<file path="config.mk">
export PLATFORM = asap7
export DESIGN_NAME = program_run_monitor
export DESIGN_NICKNAME = d
export VERILOG_FILES = /design/src/rtl/prm_pkg.sv /design/src/rtl/prm_watchdog.sv /design/src/rtl/program_run_monitor.sv
export SDC_FILE = /design/constraint.sdc
export NUM_CORES = 1
export LEC_CHECK = 0
export BUFFER_PORTS_ARGS = -buffer_cell BUFx2_ASAP7_75t_R
export CORE_MARGIN = 1
export CORE_UTILIZATION = 30
export CORNER = BC
export CTS_BUF_LIST = BUFx4_ASAP7_75t_R BUFx8_ASAP7_75t_R
export DETAILED_ROUTE_END_ITERATION = 12
export MAX_ROUTING_LAYER = M5
export PLACE_DENSITY = 0.55
export SYNTH_ARGS = -nofsm -noshare
export SYNTH_HDL_FRONTEND = slang
export SYNTH_SLANG_ARGS = --single-unit
export TNS_END_PERCENT = 1
</file>
<file path="constraint.sdc">
# times in ps, capacitances in fF
create_clock -name clk -period 320 [get_ports clk]
set_input_delay 48 -clock clk [delete_from_list [all_inputs] [get_ports clk]]
set_output_delay 48 -clock clk [all_outputs]
set_load 0.5 [all_outputs]
</file>
<file path="src/rtl/prm_pkg.sv">
// Shared types for the program run monitor.
//   verdict_e : latched result code reported on the verdict port
//   state_e   : supervisor FSM states
//   classify  : maps the mailbox state at halt time onto a verdict
package prm_pkg;

    typedef enum logic [2:0] {
        V_NONE    = 3'd0,
        V_PASS    = 3'd1,
        V_FAIL    = 3'd2,
        V_UNKNOWN = 3'd3,
        V_TIMEOUT = 3'd4,
        V_STALL   = 3'd5
    } verdict_e;

    typedef enum logic [1:0] {
        S_IDLE = 2'd0,
        S_RUN  = 2'd1,
        S_DONE = 2'd2
    } state_e;

    // Pass wins if both codes happen to be configured identically.
    function automatic verdict_e classify(logic valid, logic is_pass, logic is_fail);
        if (valid && is_pass) return V_PASS;
        if (valid && is_fail) return V_FAIL;
        return V_UNKNOWN;
    endfunction

endpackage

</file>
<file path="src/rtl/prm_watchdog.sv">
// Generic "value unchanged for LIMIT cycles" detector.
//   clk, rst_n : clock, asynchronous active-low reset
//   clear      : forget history and zero the counter
//   enable     : sample value this cycle
//   value      : observed value
//   tripped    : combinational; this enabled cycle brings the count to LIMIT
// LIMIT = 0 disables the detector.
module prm_watchdog #(
    parameter int unsigned VALUE_W = 32,
    parameter int unsigned LIMIT   = 1024
) (
    input  logic               clk,
    input  logic               rst_n,
    input  logic               clear,
    input  logic               enable,
    input  logic [VALUE_W-1:0] value,
    output logic               tripped
);

    localparam int unsigned CW = (LIMIT < 2) ? 1 : $clog2(LIMIT + 1);
    localparam logic [CW-1:0] LIMIT_C = CW'(LIMIT);

    logic [VALUE_W-1:0] prev_q, prev_d;
    logic               prev_vld_q, prev_vld_d;
    logic [CW-1:0]      cnt_q, cnt_d;

    always_comb begin
        prev_d     = prev_q;
        prev_vld_d = prev_vld_q;
        cnt_d      = cnt_q;
        tripped    = 1'b0;
        if (clear) begin
            // First enabled cycle after a clear has nothing to compare against.
            prev_vld_d = 1'b0;
            cnt_d      = '0;
        end else if (enable) begin
            prev_d     = value;
            prev_vld_d = 1'b1;
            if (prev_vld_q && (value == prev_q)) begin
                if (cnt_q != LIMIT_C) cnt_d = cnt_q + CW'(1);
            end else begin
                cnt_d = '0;
            end
            tripped = (LIMIT != 0) && (cnt_d == LIMIT_C);
        end
    end

    always_ff @(posedge clk or negedge rst_n) begin
        if (!rst_n) begin
            prev_q     <= '0;
            prev_vld_q <= 1'b0;
            cnt_q      <= '0;
        end else begin
            prev_q     <= prev_d;
            prev_vld_q <= prev_vld_d;
            cnt_q      <= cnt_d;
        end
    end

endmodule

</file>
<file path="src/rtl/program_run_monitor.sv">
// Run supervisor snooping a CPU's halt flag, PC and data-memory write bus.
//   clk, rst_n            : clock, asynchronous active-low reset
//   start, abort          : begin a fresh run / return to idle (abort wins)
//   system_halted, pc_in  : CPU halt flag and program counter
//   mem_wr_en/addr/data   : data-memory write bus, watched for the status mailbox
//   running, done         : FSM in RUN / DONE
//   verdict               : latched result (prm_pkg::verdict_e)
//   status_valid/code     : mailbox written this run / last value written
//   cycle_count           : RUN cycles elapsed, saturating at MAX_CYCLES
//   progress_pulse/pc     : strobe every PROGRESS_INTERVAL cycles, PC captured then
module program_run_monitor
    import prm_pkg::*;
#(
    parameter int unsigned       ADDR_W            = 32,
    parameter int unsigned       DATA_W            = 32,
    parameter int unsigned       CNT_W             = 32,
    parameter int unsigned       MAX_CYCLES        = 50000,
    parameter logic [ADDR_W-1:0] STATUS_ADDR       = ADDR_W'(32'h0000_2000),
    parameter logic [DATA_W-1:0] PASS_CODE         = DATA_W'(1),
    parameter logic [DATA_W-1:0] FAIL_CODE         = DATA_W'(0),
    parameter int unsigned       PROGRESS_INTERVAL = 100,
    parameter int unsigned       STALL_LIMIT       = 1024
) (
    input  logic              clk,
    input  logic              rst_n,
    input  logic              start,
    input  logic              abort,
    input  logic              system_halted,
    input  logic [ADDR_W-1:0] pc_in,
    input  logic              mem_wr_en,
    input  logic [ADDR_W-1:0] mem_wr_addr,
    input  logic [DATA_W-1:0] mem_wr_data,
    output logic              running,
    output logic              done,
    output logic [2:0]        verdict,
    output logic              status_valid,
    output logic [DATA_W-1:0] status_code,
    output logic [CNT_W-1:0]  cycle_count,
    output logic              progress_pulse,
    output logic [ADDR_W-1:0] progress_pc
);

    localparam int unsigned PW = (PROGRESS_INTERVAL < 2) ? 1 : $clog2(PROGRESS_INTERVAL);
    localparam logic [PW-1:0]    PROG_LAST = PW'(PROGRESS_INTERVAL - 1);
    localparam logic [CNT_W-1:0] MAX_C     = CNT_W'(MAX_CYCLES);

    state_e            state_q, state_d;
    verdict_e          verdict_q, verdict_d;
    logic [CNT_W-1:0]  cyc_q, cyc_d;
    logic              sv_q, sv_d;
    logic [DATA_W-1:0] code_q, code_d;
    logic [ADDR_W-1:0] ppc_q, ppc_d;
    // Separate modulo counter avoids a divider on cycle_count.
    logic [PW-1:0]     prog_q, prog_d;

    logic              in_run, begin_run, stall_trip;
    logic              wr_hit, sv_now, pulse;
    logic [DATA_W-1:0] code_now;
    logic [CNT_W-1:0]  cyc_inc;

    assign in_run    = (state_q == S_RUN) && !abort;
    assign begin_run = start && !abort && (state_q != S_RUN);

    prm_watchdog #(
        .VALUE_W (ADDR_W),
        .LIMIT   (STALL_LIMIT)
    ) u_stall (
        .clk     (clk),
        .rst_n   (rst_n),
        .clear   (begin_run),
        .enable  (in_run),
        .value   (pc_in),
        .tripped (stall_trip)
    );

    always_comb begin
        state_d   = state_q;
        verdict_d = verdict_q;
        cyc_d     = cyc_q;
        sv_d      = sv_q;
        code_d    = code_q;
        ppc_d     = ppc_q;
        prog_d    = prog_q;
        pulse     = 1'b0;
        wr_hit    = mem_wr_en && (mem_wr_addr == STATUS_ADDR);
        // A mailbox write in the halt cycle must count toward the verdict.
        sv_now    = sv_q | wr_hit;
        code_now  = wr_hit ? mem_wr_data : code_q;
        cyc_inc   = cyc_q + CNT_W'(1);

        if (abort) begin
            state_d   = S_IDLE;
            verdict_d = V_NONE;
        end else begin
            case (state_q)
                S_IDLE, S_DONE: begin
                    if (start) begin
                        state_d   = S_RUN;
                        verdict_d = V_NONE;
                        cyc_d     = '0;
                        sv_d      = 1'b0;
                        code_d    = '0;
                        prog_d    = '0;
                    end
                end
                S_RUN: begin
                    cyc_d  = cyc_inc;
                    sv_d   = sv_now;
                    code_d = code_now;
                    if ((PROGRESS_INTERVAL != 0) && (prog_q == PROG_LAST)) begin
                        pulse  = 1'b1;
                        prog_d = '0;
                        ppc_d  = pc_in;
                    end else begin
                        prog_d = prog_q + PW'(1);
                    end
                    // Priority: halt > timeout > stall.
                    if (system_halted) begin
                        state_d   = S_DONE;
                        verdict_d = classify(sv_now, code_now == PASS_CODE,
                                             code_now == FAIL_CODE);
                    end else if (cyc_inc == MAX_C) begin
                        state_d   = S_DONE;
                        verdict_d = V_TIMEOUT;
                    end else if (stall_trip) begin
                        state_d   = S_DONE;
                        verdict_d = V_STALL;
                    end
                end
                default: state_d = S_IDLE;
            endcase
        end
    end

    always_ff @(posedge clk or negedge rst_n) begin
        if (!rst_n) begin
            state_q   <= S_IDLE;
            verdict_q <= V_NONE;
            cyc_q     <= '0;
            sv_q      <= 1'b0;
            code_q    <= '0;
            ppc_q     <= '0;
            prog_q    <= '0;
        end else begin
            state_q   <= state_d;
            verdict_q <= verdict_d;
            cyc_q     <= cyc_d;
            sv_q      <= sv_d;
            code_q    <= code_d;
            ppc_q     <= ppc_d;
            prog_q    <= prog_d;
        end
    end

    assign running        = (state_q == S_RUN);
    assign done           = (state_q == S_DONE);
    assign verdict        = verdict_q;
    assign status_valid   = sv_q;
    assign status_code    = code_q;
    assign cycle_count    = cyc_q;
    assign progress_pulse = pulse;
    assign progress_pc    = ppc_q;

endmodule

</file>
After elaboration in Yosys (flattened, before gate mapping)
Index checks and enable logic that the tools add are counted.
{ "op_classes": {"n_addsub": 3, "mul": 0, "div_mod_pow": 0, "n_lt_le_gt_ge": 0, "eq_ne": 13, "shift": 0, "n_mux": 47, "n_bitwise": 3, "reduce_logical": 19} }
{ "ops": {"columns": ["cell", "count"], "rows": [
  ["$pmux W32 S2", 2],
  ["$mux W11", 6],
  ["$mux W32", 2],
  ["$add A32 B1 Y32 const B", 1],
  ["$eq A32 B1 Y1 const B", 1],
  ["$eq A32 B14 Y1 const B", 1],
  ["$eq A32 B16 Y1 const B", 1],
  ["$eq A32 B32 Y1", 1],
  ["$logic_not A32 Y1", 1],
  ["$mux W3", 9],
  ["$mux W1", 17],
  ["$mux W7", 2],
  ["$pmux W7 S2", 1],
  ["$add A11 B1 Y11 const B", 1],
  ["$eq A11 B11 Y1 const B", 1],
  ["$ne A11 B11 Y1 const B", 1],
  ["$mux W2", 5],
  ["$reduce_and A3 Y1", 3],
  ["$add A7 B1 Y7 const B", 1],
  ["$eq A7 B7 Y1 const B", 1],
  ["$logic_and A1 B1 Y1", 7],
  ["$pmux W3 S2", 1],
  ["$ne A5 B3 Y1 const B", 1],
  ["$pmux W2 S2", 1],
  ["14 further kinds", 17]
]} }
{ "totals": {"register_bits": 153, "latch_bits": 0, "mem_bits_rw": 0, "mem_bits_ro": 0, "input_bits": 102, "output_inout_bits": 103, "wordCells": 95, "n_memories": 0} }

Depth between registers and ports, before layout
{ "logic_depth": {"ltp_word": 18, "ltp_mapped": 11, "mapped_depth_nobuf": 9} }

Cells and area by module
Synthesis repeated with hierarchy kept, for this count alone.
{ "hier_totals": {"hier_cells": 882, "area_unflattened_um2": 123.318} }
{ "modules_own_cells": {"columns": ["mod", "n_inst", "cells_each", "area_per_inst_um2", "seq_area_each_um2"], "rows": [
  ["program_run_monitor", 1, 628, 85.570, 41.320],
  ["prm_watchdog", 1, 254, 37.748, 16.680]
]} }

Worst setup path before layout
OpenSTA, ideal clock, no wires.
{ "synth_timing": {"path_kind": "reg2reg", "from": "register cyc_q[11] (netlist: cycle_count[11])", "to": "register verdict_q[0] (netlist: verdict[0])", "setup_ps": 14.6, "arrival_ps": 284.0, "t_required_ps": 305.4, "slack_ps": 21.3, "stages_incl_launch_ff": 10, "n_path_buf": 1, "synth_period_minus_slack_ps": 298.7, "path_cell_list": "DFFASRHQNx1 -> OR5x1 -> OR4x1 -> BUFx6f -> OR5x1 -> XNOR2x1 -> OR5x1 -> NOR2x1 -> OA22x2 -> OA21x2"} }
{ "synth_between": {"elab_chain_cells": 6, "word_cells_on_any_way": 8, "classes_between": "add/sub: 1; eq/ne: 2; mux: 4; reduce/logical: 1"} }
{ "synth_rtl": {"columns": ["item", "line", "rtl"], "rows": [
  ["start: declaration", "program_run_monitor.sv:49", "logic [CNT_W-1:0] cyc_q, cyc_d;"],
  ["start signal: assignment", "program_run_monitor.sv:147", "cyc_q <= cyc_d;"],
  ["$add A32 B1 Y32 *", "program_run_monitor.sv:89", "cyc_inc = cyc_q + CNT_W'(1);"],
  ["$eq A32 B16 Y1 *", "program_run_monitor.sv:122", "end else if (cyc_inc == MAX_C) begin"],
  ["$mux W3", "program_run_monitor.sv:122", null],
  ["$mux W3", "program_run_monitor.sv:118", "if (system_halted) begin"],
  ["$pmux W3 S2", "program_run_monitor.sv:95", "case (state_q)"],
  ["$mux W3", "program_run_monitor.sv:91", "if (abort) begin"],
  ["end signal: assignment", "program_run_monitor.sv:146", "verdict_q <= verdict_d;"],
  ["end: declaration", "program_run_monitor.sv:48", "verdict_e verdict_q, verdict_d;"]
]} }
Mark *: on every way between the ends. The rest lies on a longest branch, timed or not.
A chain may end at the register's enable or synchronous reset.

Worst setup path after layout
{ "layout_timing": {"from": "register cyc_q[7] (netlist: cycle_count[7])", "to": "register verdict_q[0] (netlist: verdict[0])"} }
The elaborated chain is that of the path after synthesis.

==> summary.txt <==
GRT
  • M4 Use GR: 2.49%
  • Largest net degree at the start of global routing: 73
  • Grt ovf: 0
  • First-pass GRT wire length: 4.70 mm
  • GR Layer Usage M2: 18.0%
  • Gr usage total: 9.92%
  • GR peak layer: M2
  • Vias in the first global route: 8914
  • M3 GRT Util: 14.6%

Cells and area
  • Layout area overhead: 27.7%
  • Layout fillers: 1999
  • Non-filler cells, final: 1435
  • Share of post-route cells with drive strength above 1: 30.3%
  • Final antenna diode count: 0
  • NumNets Final: 1380

STA
  • Final period utilization: 95.5%
  • Clock skew: 4.22 ps
  • Least-Margin Pin Slew: 162 ps
  • Hold Violations, Final: 0
  • Max-slew violation count: 0
  • Setup TNS: 0 ps
  • F_max: 3270 MHz
  • RSZ-0062 raised after global routing: false
  • Final setup fails: 0
  • Rel. slew slack: 49.3%
  • Crit path time final: 305 ps
  • Worst hold slack: 3.95 ps

Setup path
  • CP most frequent cell: OR5x1
  • CP Launch Type: flip-flop
  • Cell with the largest stage delay on the worst path: DFFASRHQNx1
  • Kind of end point of the critical path: flip-flop
  • CP Cell Sequence: OR4x2 > OR4x1 > BUFx3 > OR5x1 > AND3x1 > OR5x1 > NOR2x1 > OA22x2 > OA21x2
  • Worst setup path class: reg -> reg
  • WP buf/inv: 1
  • Delay-heaviest family, CP: simple AND/OR/NAND/NOR gates
  • Data required time of the critical path: 365 ps
  • CP max stage delay: 49 ps
  • Worst path arrival time: 350 ps
  • CP max FO: 8

Floorplanning
  • Die area: 485 sq um
  • Die height: 22.0 um
  • Core footprint: 394 sq um
  • Initial cell density of the core: 30.6%
  • Die width: 22.0 um
  • Rows: 73
  • Num ports: 205

Place
  • PortBufs: 204
  • DP HPWL: 2.31 mm
  • Placed Instances: 1362
  • RD Place Congestion: 0.594

Drt
  • Total Routed Length: 3.04 mm
  • Iter 0 DRT Violations: 181
  • Vias per cell: 6.58
  • Drt drc: 0
  • First-pass iteration count of the detailed router: 4
  • WL/cell: 2.12 um
  • Vias after detailed routing: 9436
  • Final antenna-violating net count: 0

Yosys
  • Most frequent cells after synthesis: AO21x1, DFFASRHQNx1, INVx1
  • Ys async rst share: 100%
  • Seq cells post-synth: 153
  • Mapped Cells: 864
  • Seq/Total Area, Yosys: 48.2%
  • Synth cell types: 32
  • Mapped cell area: 120 sq um
  • Main synth FF type: DFFASRHQNx1
  • Syn_area_per_cell: 0.139 sq um
  • Warnings, synthesis: 1
  • Area leader, netlist: DFFASRHQNx1
  • Top cells by area, synth: DFFASRHQNx1, AO21x1, NOR2x1
  • Area share of the largest cell type after synthesis: 48.2%

CTS
  • CTS clk-pin slew, worst paths: 14 ps
  • Root Buffer: BUFx4
  • Number of cells upsized or downsized after cts: 0
  • Post-CTS setup repair buffer count: 0
  • H-tree lvl count: 4
  • Clock sinks: 153
  • Maximum root-to-sink buffer count: 2
  • Clock Latency Late Sink: 60 ps
  • CTS Hold Bufs: 33
  • CTS tree: built
  • Cts bufs inserted: 17

Power
  • PwrDens: 15000 nW/um^2
  • LEAKAGE: 79.6 nW
  • Peak supply drop: 5630 uV

Job
  • MaxCap Viol Count: 0

Min path
  • Hold WC Path Type: in -> reg

Outcome
  • Status: completed
-- metrics by stage --
stage	utilization [%]	instance area, sq um	power [mW]	setup WS, ps
6_report	39.0	154	2.31	14.5
5_1_grt	39.0	154	2.40	6.11
4_1_cts	38.9	153	2.33	14.2
3_5_place_dp	37.2	147	1.75	19.6
3_3_place_gp	37.2	147	1.75	21.8
2_1_floorplan	-	127	1.52	21.3
-- kinds of logic after synthesis --
logic type	after synthesis	synth area share, %
AOI/OAI and AO/OA	245	20.2
xor gates and xnor gates	23	3.08
buffers and inverters	171	7.39
DFF	153	48.2
other	1	0.0363
and+or+nand+nor	271	21.1
-- power breakdown --
group	switching (mW)	internal [mW]	total (mW)
sequential	0.154	0.801	0.955
combinational	0.346	0.445	0.790
clock	0.269	0.296	0.565
-- cell type report --
type / instances / area, sq um / area share [%]
repair buffers: 284 / 21.5 / 14.0
multi-input cells: 539 / 53.5 / 34.8
clock buffers: 22 / 3.56 / 2.31
well taps: 146 / 4.26 / 2.77
flip-flops and latches: 153 / 58.0 / 37.7
inverters: 130 / 5.69 / 3.70
tie cells: 153 / 6.69 / 4.35
clock inverters: 8 / 0.583 / 0.379
-- cells in the final DEF (no fill, tap or decap), drive strengths merged --
cell type | synthesis | layout
OA22 | 1 | 1
TIEHI | 1 | 153
AND4 | 15 | 15
INV | 130 | 138
AOI211 | 1 | 1
AND5 | 6 | 6
OR5 | 18 | 18
AND3 | 12 | 12
AO22 | 8 | 8
AO21 | 153 | 153
AOI22 | 4 | 4
AO221 | 3 | 3
OR4 | 38 | 38
NAND2 | 13 | 13
OAI22 | 6 | 6
OA21 | 26 | 26
XNOR2 | 23 | 23
AND2 | 12 | 12
AO32 | 10 | 10
NOR3 | 3 | 3
OAI21 | 26 | 26
AOI21 | 7 | 7
OR2 | 13 | 13
NOR2 | 114 | 114
BUF | 41 | 306
DFFASRHQN | 153 | 153
OR3 | 27 | 27
-- worst register-to-register path, delay by kind of cell, from the launching register on --
family	cells	stage delay, ps
AO/OA/AOI/OAI	2	39
AND/OR/NAND/NOR	6	180
buffers and inverters	1	24
flip-flops	1	49
-- per-layer routing --
metal	wire, um	part of all wire (%)
M2	1270	42
M3	1430	47
M4	241	7.9
M5	108	3.5
M6	0	0
M7	0	0
-- registers in the layout, indices dropped and copies added (netlist names) --
signal,count
verdict,3
progress_pc,32
cycle_count,32
status_code,32
u_stall.cnt_q,11
u_stall.prev_vld_q,1
u_stall.prev_q,32
prog_q,7
status_valid,1
state_q,2
-- final timing paths --
check / startpoint / endpoint / slack (ps) / cells past startpoint
max: cycle_count[7] / verdict[0] / 15 / 9
max reg2reg: cycle_count[7] / verdict[0] / 15 / 9
min: pc_in[19] / progress_pc[19] / 4 / 2
max in group asynchronous: rst_n / cycle_count[9] / 228 / 3
min reg2reg: verdict[1] / verdict[1] / 39 / 1
min in group asynchronous: rst_n / cycle_count[30] / 11 / 2
Note: power is estimated with default switching activity, not from simulation.
